File: config.mk
export PLATFORM = asap7
export DESIGN_NAME = acondicionador_botones
export DESIGN_NICKNAME = d
export VERILOG_FILES = /design/src/rtl/acondicionador_botones.sv
export SDC_FILE = /design/constraint.sdc
export NUM_CORES = 1
export LEC_CHECK = 0
export BUFFER_PORTS_ARGS = -buffer_cell BUFx2_ASAP7_75t_R
export CORE_ASPECT_RATIO = 1.5
export CORE_MARGIN = 2
export CORE_UTILIZATION = 60
export CORNER = TC
export CTS_BUF_LIST = BUFx4_ASAP7_75t_R BUFx8_ASAP7_75t_R BUFx16f_ASAP7_75t_R
export CTS_CLUSTER_SIZE = 30
export DETAILED_ROUTE_END_ITERATION = 16
export PLACE_DENSITY = 0.79
export SLEW_MARGIN = 20
export SYNTH_ARGS = -nofsm -noshare
export SYNTH_HDL_FRONTEND = slang
export SYNTH_SLANG_ARGS = --single-unit
File: constraint.sdc
# times in ps, capacitances in fF
create_clock -name clock -period 1062 [get_ports clock]
set_input_delay 159.3 -clock clock [delete_from_list [all_inputs] [get_ports clock]]
set_output_delay 159.3 -clock clock [all_outputs]
set_load 0.5 [all_outputs]
File: src/rtl/acondicionador_botones.sv
// -----------------------------------------------------------------------------
// acondicionador_botones
//
// Purpose
//   Conditions the raw board buttons and the program switch before they reach
//   the RTC controller. Every input runs through its own channel:
//     2-flop synchroniser -> debounce counter -> stable level.
//   Buttons turn each 0->1 change of the stable level into a one-clock pulse.
//   The switch is passed through as a level.
//
//   U/D and R/L are mutually exclusive. If both buttons of a pair would pulse
//   in the same cycle, neither pulse is emitted. Their stable levels still
//   update, so later presses behave normally.
//
// Optional feature (macro AUTOREPEAT_EN)
//   When defined, holding BTNU or BTND auto-repeats its pulse.
//   The first repeat comes REP_DELAY cycles after the initial pulse.
//   Further repeats come every REP_PERIOD cycles while the button stays held.
//   Without the macro no timer logic is built and every press gives one pulse.
//
// Ports
//   clock        in   system clock
//   reset        in   asynchronous, active-high reset
//   BTNP_raw     in   raw program/mode button
//   BTNU_raw     in   raw up button
//   BTND_raw     in   raw down button
//   BTNR_raw     in   raw right button
//   BTNL_raw     in   raw left button
//   switchp_raw  in   raw program switch
//   BTNP         out  one-cycle press pulse
//   BTNU         out  one-cycle press pulse (auto-repeats with AUTOREPEAT_EN)
//   BTND         out  one-cycle press pulse (auto-repeats with AUTOREPEAT_EN)
//   BTNR         out  one-cycle press pulse
//   BTNL         out  one-cycle press pulse
//   switchp      out  debounced level of switchp_raw
// -----------------------------------------------------------------------------
module acondicionador_botones #(
  parameter int DEB_CYCLES = 1000000,
  parameter int REP_DELAY  = 50000000,
  parameter int REP_PERIOD = 20000000
) (
  input  logic clock,
  input  logic reset,
  input  logic BTNP_raw,
  input  logic BTNU_raw,
  input  logic BTND_raw,
  input  logic BTNR_raw,
  input  logic BTNL_raw,
  input  logic switchp_raw,
  output logic BTNP,
  output logic BTNU,
  output logic BTND,
  output logic BTNR,
  output logic BTNL,
  output logic switchp
);

  // Channel order: 0=P, 1=U, 2=D, 3=R, 4=L, 5=switch.
  localparam int NCH = 6;
  localparam int CW  = $clog2(DEB_CYCLES + 1);
  localparam logic [CW-1:0] DEB_LAST = CW'(DEB_CYCLES - 1);
  localparam logic [CW-1:0] DEB_ONE  = CW'(1);

  logic [NCH-1:0] raw_in;
  logic [NCH-1:0] sync1_q;
  logic [NCH-1:0] sync2_q;
  logic [NCH-1:0] stable_q;
  logic [NCH-1:0] stable_d;
  logic [CW-1:0]  deb_cnt_q [NCH];
  logic [CW-1:0]  deb_cnt_d [NCH];

  // Button-only pulse path (bits 0..4).
  logic [4:0] prev_q;
  logic [4:0] rise;
  logic [4:0] pulse_src;
  logic [4:0] pulse_d;
  logic [4:0] pulse_q;
  logic       switch_q;

  // Repeat requests: bit 0 = U, bit 1 = D.
  logic [1:0] rep_fire;

  assign raw_in = {switchp_raw, BTNL_raw, BTNR_raw, BTND_raw, BTNU_raw, BTNP_raw};

  // Debounce: the counter runs only while the synchronised level disagrees
  // with the accepted level. Any agreement clears it, so only a run of
  // DEB_CYCLES disagreeing samples is accepted.
  always_comb begin
    stable_d = stable_q;
    for (int i = 0; i < NCH; i++) begin
      deb_cnt_d[i] = deb_cnt_q[i];
      if (sync2_q[i] == stable_q[i]) begin
        deb_cnt_d[i] = '0;
      end else if (deb_cnt_q[i] == DEB_LAST) begin
        stable_d[i]  = sync2_q[i];
        deb_cnt_d[i] = '0;
      end else begin
        deb_cnt_d[i] = deb_cnt_q[i] + DEB_ONE;
      end
    end
  end

  // A rise is the stable level being high now but low one cycle earlier.
  assign rise      = stable_q[4:0] & ~prev_q;
  assign pulse_src = rise | {2'b00, rep_fire, 1'b0};

  // Pair exclusion. This also covers repeat pulses, since they are part of
  // pulse_src.
  always_comb begin
    pulse_d    = pulse_src;
    pulse_d[1] = pulse_src[1] & ~pulse_src[2];
    pulse_d[2] = pulse_src[2] & ~pulse_src[1];
    pulse_d[3] = pulse_src[3] & ~pulse_src[4];
    pulse_d[4] = pulse_src[4] & ~pulse_src[3];
  end

  always_ff @(posedge clock or posedge reset) begin
    if (reset) begin
      sync1_q  <= '0;
      sync2_q  <= '0;
      stable_q <= '0;
      prev_q   <= '0;
      pulse_q  <= '0;
      switch_q <= 1'b0;
      for (int i = 0; i < NCH; i++) begin
        deb_cnt_q[i] <= '0;
      end
    end else begin
      sync1_q  <= raw_in;
      sync2_q  <= sync1_q;
      stable_q <= stable_d;
      prev_q   <= stable_q[4:0];
      pulse_q  <= pulse_d;
      // Registered like the pulses, so all outputs share one pipeline depth.
      switch_q <= stable_q[5];
      for (int i = 0; i < NCH; i++) begin
        deb_cnt_q[i] <= deb_cnt_d[i];
      end
    end
  end

`ifdef AUTOREPEAT_EN
  localparam int REP_MAX = (REP_DELAY > REP_PERIOD) ? REP_DELAY : REP_PERIOD;
  localparam int RW      = $clog2(REP_MAX + 1);
  localparam logic [RW-1:0] REP_DELAY_LAST  = RW'(REP_DELAY - 1);
  localparam logic [RW-1:0] REP_PERIOD_LAST = RW'(REP_PERIOD - 1);
  localparam logic [RW-1:0] REP_ONE         = RW'(1);

  // "held" excludes the rise cycle itself, so the timer starts counting on
  // the edge that registers the initial pulse.
  logic [1:0]    rep_held;
  logic [1:0]    rep_periodic_q;   // 0: waiting REP_DELAY, 1: repeating every REP_PERIOD
  logic [1:0]    rep_periodic_d;
  logic [RW-1:0] rep_cnt_q [2];
  logic [RW-1:0] rep_cnt_d [2];

  assign rep_held = stable_q[2:1] & prev_q[2:1];

  always_comb begin
    rep_fire       = 2'b00;
    rep_periodic_d = rep_periodic_q;
    for (int j = 0; j < 2; j++) begin
      rep_cnt_d[j] = rep_cnt_q[j];
      if (!rep_held[j]) begin
        rep_cnt_d[j]      = '0;
        rep_periodic_d[j] = 1'b0;
      end else if (rep_cnt_q[j] == (rep_periodic_q[j] ? REP_PERIOD_LAST : REP_DELAY_LAST)) begin
        rep_fire[j]       = 1'b1;
        rep_cnt_d[j]      = '0;
        rep_periodic_d[j] = 1'b1;
      end else begin
        rep_cnt_d[j] = rep_cnt_q[j] + REP_ONE;
      end
    end
  end

  always_ff @(posedge clock or posedge reset) begin
    if (reset) begin
      rep_periodic_q <= 2'b00;
      rep_cnt_q[0]   <= '0;
      rep_cnt_q[1]   <= '0;
    end else begin
      rep_periodic_q <= rep_periodic_d;
      rep_cnt_q[0]   <= rep_cnt_d[0];
      rep_cnt_q[1]   <= rep_cnt_d[1];
    end
  end
`else
  assign rep_fire = 2'b00;
`endif

  assign BTNP    = pulse_q[0];
  assign BTNU    = pulse_q[1];
  assign BTND    = pulse_q[2];
  assign BTNR    = pulse_q[3];
  assign BTNL    = pulse_q[4];
  assign switchp = switch_q;

endmodule

==> results.ini, run 1 <==
[route]
drt_wl_total_um = 1510
vias_per_cell = 6.64
drt_iter0_drc = 159
drc = 0
drtPass1Iterations = 4
vias = 6094
wl_per_cell_um = 1.65
antenna_left = 0

[placement]
place_hpwl_um = 1050
portBuffers = 13
pre_cts_ws_ps = 700
placed_cell_area_sq_um = 110
place.gp.congestion = 0.543
placedCellCount = 886

[floorplan]
rows = 57
core-area_sq_um = 161
pin_count = 14
die_y_um = 19.8
dieWidth_um = 14.5
dieArea_sq_um = 288
initial_core_util = 0.620

[grt]
grt_pass1_wl_um = 2580
grt_max_degree = 78
gr-usage-all-layers = 0.0655
gr-total-overflow = 0
grt_pass1_vias = 5775

[cells_and_area]
mostFrequentLayoutCells = 149 x DFFASRHQNx1, 149 x TIEHIx1, 86 x AND3x1
multi_input_area_sq_um = 40.5
antenna_cells = 0
ff_latch_area_sq_um = 56.5
area_growth_syn_to_layout_pct = 16.7
fin_nets = 799
drive_gt1_frac = 0.189
stdcell_area_sq_um = 117
final_util = 0.724
fillCellCount = 794
fin_cells = 918

[min_path]
hold_class = register to register
min_to = sync2_q[4]$_DFF_PP0_
hold_depth = 1
hold_start = sync1_q[4]$_DFF_PP0_

[setup_path]
worst-r2r-cell-count = 5
required_ps = 903
rr_endpoint = deb_cnt_q[17]$_DFF_PP0_
path_class = register to output pin
crit_fanout = 1
r2r_slack_ps = 713
cp-start-kind = register
end_kind = output pin
cp.arrival_ps = 194
r2r_start = deb_cnt_q[0]$_DFF_PP0_

[logic_synthesis]
yosysTopAreaCell = DFFASRHQNx1
ys_ff_latch = 149
synth_area_leaders = DFFASRHQNx1 57%, AND3x1 7.5%, NAND2x1 6.5%
synthCells = 620
synth_cell_types = 28
syn_area_per_cell_sq_um = 0.161
ys_seq_area_frac = 0.565
synth_top_area_share = 0.565
synth_area_sq_um = 100
synth_warnings = 1

[sta]
finalHoldViolCount = 0
skew_ps = 7.11
rsz0062_at_grt = false
finalCritPeriodShare = 0.333
relSlewSlack = 0.263
post-route-min-period_ps = 354
drv_slew = 0
finalSetupViolCount = 0
tns_ps = 0
worst_pin_slew_ps = 236
clock.fmax_mhz = 2830
holdWs_ps = 43.2
fin_ws_ps = 708

[pwr]
total_power_mw = 0.307
pwr-share-seq = 0.328
leakage_nw = 77.5
power_density_nw_per_um2 = 2630
combPwrFrac = 0.049
p_clk_frac = 0.623
swShare = 0.283
internal_power_mw = 0.220
power_switching_mw = 0.0869
max-vdd-ir-drop_mv = 2.07

[cts]
cts-htree-levels = 4
ctsHoldBuffers = 0
path_clk_slew_ps = 15
cts-root-buf = BUFx4
clk_latency_ps = 106
clock_sinks = 149
cts_buffers = 17
cts_resized = 0
cts_setup_buffers = 0
cts_tree = built
clockBufferDepth = 2

[job]
maxCapViolCount = 0

[run_status]
outcome = complete, no violations

## power groups by stage
stage,registers (mW),clock network (mW),logic [mW]
CTS,0.101,0.193,0.0148
global route,0.101,0.199,0.0160
detailed placement,0.103,0,0.0147
floorplan,0.103,0,0.0131
finish,0.101,0.191,0.0149
global placement,0.103,0,0.0145
## synth_stat cells, drive strengths merged
cell and n:
INV 49, OA21 6, XOR2 24, NAND2 74, OR2 28, NOR3 1
AND4 14, AND2 33, OR3 54, OR4 23, OAI21 17, AND5 3
NOR2 17, OR5 11, AND3 87, OA31 1, AO21 2, AOI211 2
DFFASRHQN 149, XNOR2 8, BUF 10, TIEHI 1, AOI21 1, OA211 5
## area by class of cell
type,instances,area share
Sequential cell,149,0.484
Multi-Input combinational cell,411,0.347
Tie cell,149,0.0559
Clock buffer,20,0.0481
Tap cell,114,0.0285
Inverter,49,0.0187
Timing Repair Buffer,14,0.00887
Clock inverter,12,0.00837
## registers in the layout, summed over array words and instances (netlist names)
signal	count
stable_q	6
switchp	1
sync1_q	6
pulse_q	5
prev_q	5
sync2_q	6
deb_cnt_q	120
## metal layers
metal	global-route usage	routed length (um)	vias to the layer above
M1	-	-	2303
M5	0.0154	16	0
M6	0	0	0
M2	0.137	545	3531
M7	0	0	-
M4	0.0225	98	14
M3	0.143	852	246
## worst max-delay path by stage
stage                     depth (start not counted)                  from  slack (ps)                       to
after detailed placement                          3                 reset         700  deb_cnt_q[47]$_DFF_PP0_
final                                             2  pulse_q[0]$_DFF_PP0_         708                     BTNP
after CTS                                         2  pulse_q[0]$_DFF_PP0_         706                     BTNP
after global routing                              2  pulse_q[0]$_DFF_PP0_         699                     BTNP
after global placement                            3                 reset         701  deb_cnt_q[48]$_DFF_PP0_
after floorplan                                   1                 reset         499   deb_cnt_q[0]$_DFF_PP0_
## kinds of logic (layout without fill, tap and decap cells)
kind of cell,count (synthesis),after routing,share of synthesized area
AOI/OAI and AO/OA,34,34,0.0404
xor gates and xnor gates,32,32,0.0515
buffers and inverters,59,95,0.0292
DFF,149,149,0.565
other,1,149,0.000438
and+or+nand+nor,345,345,0.313
## worst max-delay path, stage by stage, from the launching register on
cell,delay [ps]
DFFASRHQNx1,56
INVx1,12
BUFx2,19
Power figures use the tool's default switching activity.
==> run 2: changes to the inputs <==
CORE_UTILIZATION = 56   (was 60)
PLACE_DENSITY = 0.77   (was 0.79)
clock period = 315 ps   (was 1062 ps; I/O delays follow)
==> run 2 against run 1 <==
  * Register-to-register slack got worse by 710 ps
  * Clock-buffer cell count increased by 2
  * First-iteration DRC count up 22%
  * Global-route usage rose by 0.21 points
  * Wire length rose by 8.7%
  * Largest power group unchanged
==> results.ini, run 2 (synthesized netlist as in run 1, its figures left out) <==
[run_status]
outcome = complete, no violations

[cts]
cts_buffers = 17  ; unchanged
path_clk_slew_ps = 15  ; about the same
clk_latency_ps = 108  ; +2 ps
cts_setup_buffers = 0  ; unchanged
cts-htree-levels = 4  ; unchanged
cts_tree = built
clockBufferDepth = 2  ; unchanged
clock_sinks = 149  ; unchanged
cts-root-buf = BUFx4

[sta]
clock.fmax_mhz = 3260
fin_ws_ps = 8.06  ; -700 ps
skew_ps = 8.76  ; +1.66 ps
post-route-min-period_ps = 307
rsz0062_at_grt = false
worst_pin_slew_ps = 106  ; -130 ps
finalHoldViolCount = 0  ; unchanged
finalSetupViolCount = 0  ; unchanged
holdWs_ps = 7.06  ; -36.1 ps
tns_ps = 0  ; unchanged
finalCritPeriodShare = 0.974
drv_slew = 0  ; unchanged
relSlewSlack = 0.668  ; +0.405

[route]
drtPass1Iterations = 4  ; unchanged
wl_m3_um = 982  ; +15%
dr_wl_m4_um = 89  ; -9.2%
vias_per_cell = 6.49  ; -2.3%
drt_iter0_drc = 194  ; +22%
drt_wl_total_um = 1640  ; +8.7%
wl_per_cell_um = 1.67  ; +1.1%
antenna_left = 0  ; unchanged
vias = 6401  ; +5.0%
m2_length_um = 550  ; +0.92%
drc = 0  ; unchanged

[setup_path]
r2r_slack_ps = 8  ; -705 ps
crit_fanout = 8  ; +7
worst-r2r-cell-count = 5  ; unchanged
path_class = register to register
cp-start-kind = register
end_kind = register
rr_endpoint = deb_cnt_q[79]$_DFF_PP0_
cp.arrival_ps = 392  ; +197 ps
required_ps = 400  ; -503 ps
r2r_start = deb_cnt_q[63]$_DFF_PP0_

[cells_and_area]
largest_register_ffs = 120  ; unchanged
mostFrequentLayoutCells = 149 x DFFASRHQNx1, 149 x TIEHIx1, 86 x AND3x1
stdcell_area_sq_um = 122  ; +4.9%
antenna_cells = 0  ; unchanged
fin_nets = 864  ; +8.1%
regMostFlops = deb_cnt_q
fin_cells = 987  ; +7.5%
drive_gt1_frac = 0.248  ; +0.0589
final_util = 0.696  ; -0.0278
area_growth_syn_to_layout_pct = 22.4

[pwr]
combPwrFrac = 0.064  ; +0.015
p_clk_frac = 0.618  ; -0.005
leakage_nw = 86.4  ; +12%
swShare = 0.269  ; -0.0140
internal_power_mw = 0.772  ; +250%
total_power_mw = 1.06  ; +240%
max-vdd-ir-drop_mv = 7.32  ; +250%
power_density_nw_per_um2 = 8640  ; +230%
pwr-share-seq = 0.319  ; -0.009
power_switching_mw = 0.284  ; +230%

[min_path]
hold_class = input pin to asynchronous set/reset pin

[grt]
gr-usage-all-layers = 0.0677  ; +0.00213
grt_pass1_wl_um = 2830  ; +9.6%
grt_pass1_vias = 6379  ; +10%
grt_max_degree = 48  ; -38%
gr-total-overflow = 0  ; unchanged

[floorplan]
pin_count = 14  ; unchanged
rows = 60  ; +5.3%
initial_core_util = 0.568  ; -0.0515
dieArea_sq_um = 304  ; +5.4%
dieWidth_um = 14.9  ; +2.5%
die_y_um = 20.4  ; +2.8%
core-area_sq_um = 176  ; +9.1%

[job]
maxCapViolCount = 0  ; unchanged

[placement]
place_hpwl_um = 1160  ; +10%
place.gp.congestion = 0.538  ; -0.81%
portBuffers = 13  ; unchanged
placedCellCount = 929  ; +4.9%
pre_cts_ws_ps = 14.6  ; -685 ps
placed_cell_area_sq_um = 114  ; +3.3%

## run 2: routing by layer
layer,share of wire,GRT usage,vias up
M1,-,-,2430
M2,0.33,0.129,3704
M3,0.60,0.162,245
M4,0.054,0.0194,22
M5,0.014,0.0159,0
M6,0,0,0
M7,0,0,-
## run 2: worst max-delay path by stage
stage	start	endpoint	slack (ps)
2_1_floorplan	deb_cnt_q[60]$_DFF_PP0_	deb_cnt_q[79]$_DFF_PP0_	-5
3_5_place_dp	deb_cnt_q[63]$_DFF_PP0_	deb_cnt_q[79]$_DFF_PP0_	15
4_1_cts	deb_cnt_q[63]$_DFF_PP0_	deb_cnt_q[79]$_DFF_PP0_	8
6_report	deb_cnt_q[63]$_DFF_PP0_	deb_cnt_q[79]$_DFF_PP0_	8
5_1_grt	deb_cnt_q[63]$_DFF_PP0_	deb_cnt_q[79]$_DFF_PP0_	2
3_3_place_gp	deb_cnt_q[63]$_DFF_PP0_	deb_cnt_q[79]$_DFF_PP0_	17
## run 2: critical path: stages (launching register included)
cell,delay [ps]
DFFASRHQNx1,66
OR5x1,54
OR3x1,51
OR5x1,59
XOR2x2,38
AND2x4,18
## run 2: final cells by class
| cell class | instances | area (sq um) |
|---|---|---|
| sequential | 149 | 56.5 |
| tap | 120 | 3.50 |
| clock inverter | 8 | 0.612 |
| fill | 858 | 53.5 |
| clock buffer | 22 | 6.04 |
| inverter | 49 | 2.19 |
| timing repair buffer | 79 | 6.49 |
| tie | 149 | 6.52 |
| multi-input combinational | 411 | 40.5 |
## run 2: power groups by stage
| stage | Combinational [mW] | Clock, mW | Sequential (mW) |
|---|---|---|---|
| after detailed placement | 0.0605 | 0 | 0.344 |
| after global placement | 0.0597 | 0 | 0.344 |
| final | 0.0675 | 0.652 | 0.337 |
| after floorplan | 0.0442 | 0 | 0.346 |
| after CTS | 0.0665 | 0.658 | 0.337 |
| after global routing | 0.0717 | 0.678 | 0.337 |
## run 2: repair_timing
action / CTS / global route
resized for setup: 0 / 0
hold buffers: 28 / 0
endpoints found under the hold margin: 52 / 0
